## src/rtl/fractal_scan_gen_pkg.sv

```systemverilog
// Shared defaults and scan-state encoding for the Mandelbrot pixel-scan generator.
package fractal_scan_gen_pkg;

    localparam int unsigned DEF_COLS           = 640;
    localparam int unsigned DEF_ROWS           = 480;
    localparam int unsigned DEF_COORD_W        = 16;
    localparam int unsigned DEF_ADDR_W         = 19;
    localparam int unsigned DEF_ISSUE_INTERVAL = 6;
    localparam int unsigned DEF_PIPE_LATENCY   = 63;

    typedef enum logic [1:0] {
        S_IDLE  = 2'd0,
        S_RUN   = 2'd1,
        S_DRAIN = 2'd2
    } scan_state_t;

    // Counter width able to hold 0..n-1, never narrower than one bit.
    function automatic int unsigned width_of(input int unsigned n);
        return (n > 1) ? $clog2(n) : 1;
    endfunction

endpackage

```

## src/rtl/fractal_scan_gen_if.sv

```systemverilog
// Control, coordinate and frame-buffer write signals of the scan generator.
interface fractal_scan_gen_if import fractal_scan_gen_pkg::*; #(
    parameter int unsigned COORD_W = DEF_COORD_W,
    parameter int unsigned ADDR_W  = DEF_ADDR_W
) ();

    logic               start;
    logic               continuous;
    logic [COORD_W-1:0] startX;
    logic [COORD_W-1:0] startY;
    logic [COORD_W-1:0] stepX;
    logic [COORD_W-1:0] stepY;
    logic [COORD_W-1:0] pix_x;
    logic [COORD_W-1:0] pix_y;
    logic               pix_valid;
    logic [ADDR_W-1:0]  addr_w;
    logic               wea;
    logic               busy;
    logic               frame_done;
    logic               display;

    modport master (
        output start, continuous, startX, startY, stepX, stepY,
        input  pix_x, pix_y, pix_valid, addr_w, wea, busy, frame_done, display
    );

    modport slave (
        input  start, continuous, startX, startY, stepX, stepY,
        output pix_x, pix_y, pix_valid, addr_w, wea, busy, frame_done, display
    );

endinterface

```

## src/rtl/fractal_scan_gen_pipe_delay.sv

```systemverilog
// Fixed-depth shift register with synchronous active-low clear; tail_c is the
// value that will appear on q after the next edge.
module fractal_scan_gen_pipe_delay #(
    parameter int unsigned WIDTH = 1,
    parameter int unsigned DEPTH = 1
) (
    input  logic             clk,
    input  logic             clr_n,
    input  logic [WIDTH-1:0] d,
    output logic [WIDTH-1:0] q,
    output logic [WIDTH-1:0] tail_c
);

    logic [WIDTH-1:0] stage [DEPTH];

    always_ff @(posedge clk) begin
        if (!clr_n) begin
            for (int i = 0; i < int'(DEPTH); i++) stage[i] <= '0;
        end else begin
            stage[0] <= d;
            for (int i = 1; i < int'(DEPTH); i++) stage[i] <= stage[i-1];
        end
    end

    assign q = stage[DEPTH-1];

    generate
        if (DEPTH == 1) begin : g_tail_in
            assign tail_c = d;
        end else begin : g_tail_stage
            assign tail_c = stage[DEPTH-2];
        end
    endgenerate

endmodule

```

## src/rtl/fractal_scan_gen.sv

```systemverilog
// Row-major pixel-scan generator: issues coordinates to the divergence pipe and
// delays each pixel's frame-buffer address to line up with the pipe output.
module fractal_scan_gen import fractal_scan_gen_pkg::*; #(
    parameter int unsigned COLS           = DEF_COLS,
    parameter int unsigned ROWS           = DEF_ROWS,
    parameter int unsigned COORD_W        = DEF_COORD_W,
    parameter int unsigned ADDR_W         = DEF_ADDR_W,
    parameter int unsigned ISSUE_INTERVAL = DEF_ISSUE_INTERVAL,
    parameter int unsigned PIPE_LATENCY   = DEF_PIPE_LATENCY
) (
    input logic                Clk_100M,
    input logic                reset,
    fractal_scan_gen_if.slave  bus
);

    localparam int unsigned COL_W = width_of(COLS);
    localparam int unsigned ROW_W = width_of(ROWS);
    localparam int unsigned CNT_W = width_of(ISSUE_INTERVAL);
    localparam int unsigned PAY_W = ADDR_W + 1;

    scan_state_t state, state_next;
    logic        issue_c, load_c, last_pix_c, tail_done_c;

    logic [CNT_W-1:0]   cnt;
    logic [COL_W-1:0]   col;
    logic [ROW_W-1:0]   row;
    logic [ADDR_W-1:0]  addr, issue_addr;
    logic [COORD_W-1:0] x_acc, y_acc, start_x_q, step_x_q, step_y_q;
    logic [COORD_W-1:0] pix_x_q, pix_y_q;
    logic               cont_q, pix_valid_q, busy_q, frame_done_q, display_q;
    logic [PAY_W-1:0]   pay_q, pay_tail_c;

    assign last_pix_c  = (col == COL_W'(COLS - 1)) && (row == ROW_W'(ROWS - 1));
    // Final pixel's write one cycle before it leaves the delay line.
    assign tail_done_c = pay_tail_c[ADDR_W] &&
                         (pay_tail_c[ADDR_W-1:0] == ADDR_W'(COLS * ROWS - 1));

    always_ff @(posedge Clk_100M) begin
        if (!reset) state <= S_IDLE;
        else        state <= state_next;
    end

    always_comb begin
        state_next = state;
        issue_c    = 1'b0;
        load_c     = 1'b0;
        case (state)
            S_IDLE: begin
                if (bus.start) begin
                    load_c     = 1'b1;
                    state_next = S_RUN;
                end
            end
            S_RUN: begin
                if (cnt == '0) begin
                    issue_c = 1'b1;
                    if (last_pix_c) begin
                        if (cont_q) load_c     = 1'b1;
                        else        state_next = S_DRAIN;
                    end
                end
            end
            S_DRAIN: begin
                if (tail_done_c) state_next = S_IDLE;
            end
            default: state_next = S_IDLE;
        endcase
    end

    always_ff @(posedge Clk_100M) begin
        if (!reset) begin
            cnt          <= '0;
            col          <= '0;
            row          <= '0;
            addr         <= '0;
            issue_addr   <= '0;
            x_acc        <= '0;
            y_acc        <= '0;
            start_x_q    <= '0;
            step_x_q     <= '0;
            step_y_q     <= '0;
            cont_q       <= 1'b0;
            pix_x_q      <= '0;
            pix_y_q      <= '0;
            pix_valid_q  <= 1'b0;
            busy_q       <= 1'b0;
            frame_done_q <= 1'b0;
            display_q    <= 1'b0;
        end else begin
            pix_valid_q  <= issue_c;
            busy_q       <= (state != S_IDLE);
            frame_done_q <= tail_done_c;
            display_q    <= display_q | tail_done_c;

            if (state == S_RUN) begin
                cnt <= (cnt == CNT_W'(ISSUE_INTERVAL - 1)) ? '0 : cnt + CNT_W'(1);
            end

            if (issue_c) begin
                pix_x_q    <= x_acc;
                pix_y_q    <= y_acc;
                issue_addr <= addr;
                addr       <= addr + ADDR_W'(1);
                if (col != COL_W'(COLS - 1)) begin
                    col   <= col + COL_W'(1);
                    x_acc <= x_acc + step_x_q;
                end else begin
                    col   <= '0;
                    x_acc <= start_x_q;
                    row   <= row + ROW_W'(1);
                    y_acc <= y_acc + step_y_q;
                end
            end

            // A (re)latch overrides the scan advance; cadence only restarts from IDLE.
            if (load_c) begin
                start_x_q <= bus.startX;
                step_x_q  <= bus.stepX;
                step_y_q  <= bus.stepY;
                cont_q    <= bus.continuous;
                x_acc     <= bus.startX;
                y_acc     <= bus.startY;
                col       <= '0;
                row       <= '0;
                addr      <= '0;
                if (state == S_IDLE) cnt <= '0;
            end
        end
    end

    fractal_scan_gen_pipe_delay #(
        .WIDTH (PAY_W),
        .DEPTH (PIPE_LATENCY)
    ) u_write_delay (
        .clk    (Clk_100M),
        .clr_n  (reset),
        .d      ({pix_valid_q, issue_addr}),
        .q      (pay_q),
        .tail_c (pay_tail_c)
    );

    assign bus.pix_x      = pix_x_q;
    assign bus.pix_y      = pix_y_q;
    assign bus.pix_valid  = pix_valid_q;
    assign bus.wea        = pay_q[ADDR_W];
    assign bus.addr_w     = pay_q[ADDR_W-1:0];
    assign bus.busy       = busy_q;
    assign bus.frame_done = frame_done_q;
    assign bus.display    = display_q;

endmodule

```

## src/flat_wrapper.sv

```systemverilog
// flat-port wrapper written by rule: the top's interface ports become plain ports
module fractal_scan_gen_flat import fractal_scan_gen_pkg::*;
#(
    parameter int unsigned COLS           = DEF_COLS,
    parameter int unsigned ROWS           = DEF_ROWS,
    parameter int unsigned COORD_W        = DEF_COORD_W,
    parameter int unsigned ADDR_W         = DEF_ADDR_W,
    parameter int unsigned ISSUE_INTERVAL = DEF_ISSUE_INTERVAL,
    parameter int unsigned PIPE_LATENCY   = DEF_PIPE_LATENCY
)
  (Clk_100M, reset, bus_start, bus_continuous, bus_startX, bus_startY, bus_stepX, bus_stepY, bus_pix_x, bus_pix_y, bus_pix_valid, bus_addr_w, bus_wea, bus_busy, bus_frame_done, bus_display);
  fractal_scan_gen_if #(.COORD_W(COORD_W), .ADDR_W(ADDR_W)) bus_i ();
  input logic Clk_100M;
  input logic reset;
  input wire logic [$bits(bus_i.start)-1:0] bus_start;
  input wire logic [$bits(bus_i.continuous)-1:0] bus_continuous;
  input wire logic [$bits(bus_i.startX)-1:0] bus_startX;
  input wire logic [$bits(bus_i.startY)-1:0] bus_startY;
  input wire logic [$bits(bus_i.stepX)-1:0] bus_stepX;
  input wire logic [$bits(bus_i.stepY)-1:0] bus_stepY;
  output wire logic [$bits(bus_i.pix_x)-1:0] bus_pix_x;
  output wire logic [$bits(bus_i.pix_y)-1:0] bus_pix_y;
  output wire logic [$bits(bus_i.pix_valid)-1:0] bus_pix_valid;
  output wire logic [$bits(bus_i.addr_w)-1:0] bus_addr_w;
  output wire logic [$bits(bus_i.wea)-1:0] bus_wea;
  output wire logic [$bits(bus_i.busy)-1:0] bus_busy;
  output wire logic [$bits(bus_i.frame_done)-1:0] bus_frame_done;
  output wire logic [$bits(bus_i.display)-1:0] bus_display;
  assign bus_i.start = bus_start;
  assign bus_i.continuous = bus_continuous;
  assign bus_i.startX = bus_startX;
  assign bus_i.startY = bus_startY;
  assign bus_i.stepX = bus_stepX;
  assign bus_i.stepY = bus_stepY;
  assign bus_pix_x = bus_i.pix_x;
  assign bus_pix_y = bus_i.pix_y;
  assign bus_pix_valid = bus_i.pix_valid;
  assign bus_addr_w = bus_i.addr_w;
  assign bus_wea = bus_i.wea;
  assign bus_busy = bus_i.busy;
  assign bus_frame_done = bus_i.frame_done;
  assign bus_display = bus_i.display;
  fractal_scan_gen #(.COLS(COLS), .ROWS(ROWS), .COORD_W(COORD_W), .ADDR_W(ADDR_W), .ISSUE_INTERVAL(ISSUE_INTERVAL), .PIPE_LATENCY(PIPE_LATENCY)) u_core (.Clk_100M(Clk_100M), .reset(reset), .bus(bus_i));
endmodule
```

## config.mk

```make
export PLATFORM = asap7
export DESIGN_NAME = fractal_scan_gen_flat
export DESIGN_NICKNAME = d
export VERILOG_FILES = /design/src/rtl/fractal_scan_gen_pkg.sv /design/src/rtl/fractal_scan_gen_if.sv /design/src/rtl/fractal_scan_gen_pipe_delay.sv /design/src/rtl/fractal_scan_gen.sv /design/src/flat_wrapper.sv
export SDC_FILE = /design/constraint.sdc
export NUM_CORES = 2
export LEC_CHECK = 0
export BUFFER_PORTS_ARGS = -buffer_cell BUFx2_ASAP7_75t_R
export CORE_ASPECT_RATIO = 2
export CORE_MARGIN = 1
export CORE_UTILIZATION = 40
export CORNER = TC
export CTS_CLUSTER_SIZE = 24
export DETAILED_ROUTE_END_ITERATION = 8
export GPL_ROUTABILITY_DRIVEN = 0
export PLACE_DENSITY_LB_ADDON = 0.3
export REMOVE_ABC_BUFFERS = 1
export SETUP_SLACK_MARGIN = 10.0
export SLEW_MARGIN = 30
export SYNTH_ARGS = -nofsm -noshare
export SYNTH_HDL_FRONTEND = slang
export SYNTH_SLANG_ARGS = --single-unit
```

## constraint.sdc

```tcl
# times in ps, capacitances in fF
create_clock -name Clk_100M -period 390 [get_ports Clk_100M]
set_clock_uncertainty 15 [all_clocks]
set_input_delay 19.5 -clock Clk_100M [delete_from_list [all_inputs] [get_ports Clk_100M]]
set_output_delay 19.5 -clock Clk_100M [all_outputs]
set_load 5 [all_outputs]
```

==> flow_summary.ini <==
[route]
detail-route-antenna-nets = 0
drt_pass1_iterations = 4
postRouteWirelength_um = 7790
dr_wl_m3_um = 4000
wl_per_cell_um = 1.66
post-route-drc-count = 0
routed-via-count = 28400
m2Wirelength_um = 3170
vias_per_cell = 6.04
m4RoutedLength_um = 394
drt_first_iter_violations = 689

[setup_path]
critical_path_arrival_ps = 460
worst_path_largest_cell_delay_ps = 73
cp_data_required_time_ps = 459
r2r_startpoint = u_core.row[2]$_SDFFE_PP0P_
worstPathMaxFanout = 10
endpoint_kind = flop
start_kind = flop
worst-r2r-cell-count = 8
timing_worst_setup_path_type = reg2reg
crit_path_top_delay_cell = OR5x2_ASAP7_75t_R
worstPathCellList = OR5x1 > OR5x1 > OR5x2 > BUFx3 > AND2x4 > OA21x2 > OR3x1 > OA211x2
worst_path_most_repeated_cell = OR5x1_ASAP7_75t_R
r2r_setup_slack_ps = -1
worst_r2r_end = u_core.x_acc[13]$_SDFFE_PN0P_

[global_route]
grt_max_degree = 86
first_global_vias = 28500
grt_util_all_layers_pct = 5.54
grt_overflow_total = 0
grt_first_pass_wirelength_um = 13200

[sta]
finalHoldViolations = 0
grt_setup_unrepaired = yes
layout_min_cycle_time_ps = 391
timing.slew.headroom_pct = 48.3
timing_max_transition_violations_final = 0
fmax_ghz = 2.56
worst_slew_pin_slew_ps = 165
fin_ws_ps = -1.24
setup_violations = 1
final.period_utilization_pct = 100

[min_path]
timing.hold.worst.start = reset
holdPathStages = 6
holdCritPathClass = in2reg
min_delay_worst_endpoint = u_core.col[9]$_SDFFE_PP0P_

[run_status]
failed_checks = negative setup slack
outcome = complete, but fails checks

[yosys]
synth.cells.most_frequent = DFFHQNx1_ASAP7_75t_R, NOR2x1_ASAP7_75t_R, BUFx2_ASAP7_75t_R, NAND2x1_ASAP7_75t_R, INVx1_ASAP7_75t_R
yosysMostFrequentCell = DFFHQNx1_ASAP7_75t_R
netlist.top_cell.by_area = DFFHQNx1_ASAP7_75t_R
synth_ff_type = DFFHQNx1_ASAP7_75t_R
yosys_register_bits = 1439
post_synth_instance_area_um2 = 629
syn_area_per_cell_um2 = 0.167
async_reset_ff_share_pct = 0
synth_area_leaders = DFFHQNx1_ASAP7_75t_R, NOR2x1_ASAP7_75t_R, BUFx2_ASAP7_75t_R, OA211x2_ASAP7_75t_R, NAND2x1_ASAP7_75t_R
synthDistinctLibCells = 45
fraction_of_synthesized_cell_area_taken_by_the_top_area_cell_type_pct = 66.7
synth-warning-count = 2
synthCells = 3766
synth.yosys.seq_area_share_pct = 66.7

[floorplan]
floorplan.initialDensity_pct = 40.2
io-pin-count = 124
fp.dieArea_mm2 = 0.00174
die_y_um = 58.1
placementRows = 207
dieWidth_um = 30.0
placeableCoreArea_mm2 = 0.00156

[cells_and_area]
area_delta_synth_final_pct = 12.5
num-nets-final = 4229
final_core_utilization_pct = 45.3
n_antenna_cell = 0
drive_above_1_share_pct = 23.4
instances_no_fill = 4700
fillers = 6661

[cts]
clock_tree_from_tritoncts = done
tritoncts_num_sinks = 1439
cts_max_path_buffers = 3
later_pin_clock_latency_in_the_skew_report_ps = 93
clock_tree.htree_level_count = 3
cts_root_buffer = BUFx16f_ASAP7_75t_R
cts_made_buffers = 71
reg_clk_slew_reported_paths_ps = 17

[power_and_ir_drop]
power_density_mw_per_mm2 = 11700
irDropWorstVdd_uv = 5010
cellLeakagePower_uw = 0.582
report.power.total_uw = 8320

[placement]
port_buffers = 123
number_of_cells_in_the_design_after_placement = 4292
sum_of_net_half_perimeters_after_detailed_placement_um = 4720

[flow_run]
drv.max_cap_violation_count = 0
[cell usage in the layout (no fill, tap or decap), types with 44 or more instances in the layout]
| cell type | netlist | layout |
|---|---|---|
| BUFx24_ASAP7_75t_R | 0 | 68 |
| NAND2x1_ASAP7_75t_R | 140 | 130 |
| AO21x1_ASAP7_75t_R | 44 | 44 |
| INVx1_ASAP7_75t_R | 134 | 133 |
| BUFx3_ASAP7_75t_R | 8 | 79 |
| AND3x1_ASAP7_75t_R | 56 | 56 |
| OA211x2_ASAP7_75t_R | 117 | 117 |
| BUFx2_ASAP7_75t_R | 206 | 424 |
| DFFHQNx1_ASAP7_75t_R | 1439 | 1439 |
| NOR2x1_ASAP7_75t_R | 1268 | 1268 |
| AND2x2_ASAP7_75t_R | 48 | 48 |
[cells by family after synthesis]
group	after synthesis	synth area share (%)
simple gates	1623	22.8
flops	1439	66.7
buf+inv	353	3.54
compound gates	262	4.76
xor+xnor	67	1.71
fa+ha+maj	22	0.482
[power breakdown]
part / internal (uW) / switching (uW) / leakage [uW]
Clock: 1990 / 1380 / 0.0563
Combinational: 213 / 256 / 0.211
Sequential: 4440 / 41.1 / 0.315
[worst max-delay path by stage]
| stage | depth (start not counted) | slack (ps) | to | start |
|---|---|---|---|---|
| after floorplan | 3 | -5704 | u_core.y_acc[13]$_SDFFE_PN0P_ | reset |
| after global placement | 8 | -11 | u_core.y_acc[13]$_SDFFE_PN0P_ | u_core.row[4]$_SDFFE_PP0P_ |
| after detailed placement | 8 | -12 | u_core.y_acc[11]$_SDFFE_PN0P_ | u_core.row[4]$_SDFFE_PP0P_ |
| after CTS | 8 | -1 | u_core.y_acc[1]$_SDFFE_PN0P_ | u_core.row[4]$_SDFFE_PP0P_ |
| after global routing | 8 | -7 | u_core.y_acc[1]$_SDFFE_PN0P_ | u_core.row[4]$_SDFFE_PP0P_ |
| final | 8 | -1 | u_core.x_acc[13]$_SDFFE_PN0P_ | u_core.row[2]$_SDFFE_PP0P_ |
[state kept, by name, summed over array words and instances (netlist names), 2 cells and up]
register / flops
u_core.u_write_delay.stage: 1260
u_core.step_y_q: 16
u_core.state: 2
u_core.step_x_q: 16
u_core.bus.pix_y: 16
u_core.col: 10
u_core.start_x_q: 16
u_core.x_acc: 16
u_core.addr: 19
u_core.cnt: 3
u_core.y_acc: 16
u_core.row: 9
u_core.bus.pix_x: 16
u_core.issue_addr: 19
[routing by layer]
layer | share of wire [%] | up-vias | GRT usage, %
M7 | 0 | - | 0
M6 | 0 | 0 | 0
M5 | 2.9 | 2 | 1.48
M4 | 5.1 | 177 | 1.34
M3 | 51 | 628 | 12.1
M2 | 41 | 15200 | 12.0
M1 | - | 12400 | -
[metrics by stage]
step	hold slack (ps)	setup WS, ps	area, um2	TNS [ps]
after detailed placement	34.1	-12.2	648	-121
after CTS	0.411	-0.961	707	-1.37
after global placement	33.9	-11.3	648	-104
after global routing	9.13	-7.29	708	-73.5
final	15.6	-1.24	708	-1.24
after floorplan	6.55	-5704	613	-6860980
[timing repair]
| action | CTS | global route |
|---|---|---|
| hold endpoints to repair | 103 | 0 |
| cloned | 3 | 0 |
| setup buffers | 6 | 5 |
| gates resized for setup | 14 | 7 |
| setup endpoints to repair | 72 | 63 |
| pin swaps | 18 | 5 |
| hold buffers | 297 | 0 |
[cell type report]
class	count	area (um2)	area share (%)
clock buffers	92	34.3	4.85
clock inverters	4	0.787	0.111
inverters	134	5.90	0.834
multi-input cells	1975	188	26.5
flip-flops and latches	1439	420	59.3
well taps	518	15.1	2.13
repair buffers	538	44.3	6.25
[critical path: cells and delay by family (launching register included)]
family,cells,cell delay (ps)
AO/OA/AOI/OAI,2,55
flip-flops,1,56
AND/OR/NAND/NOR,5,222
buffers and inverters,1,33
(Power assumes the default switching activity.)
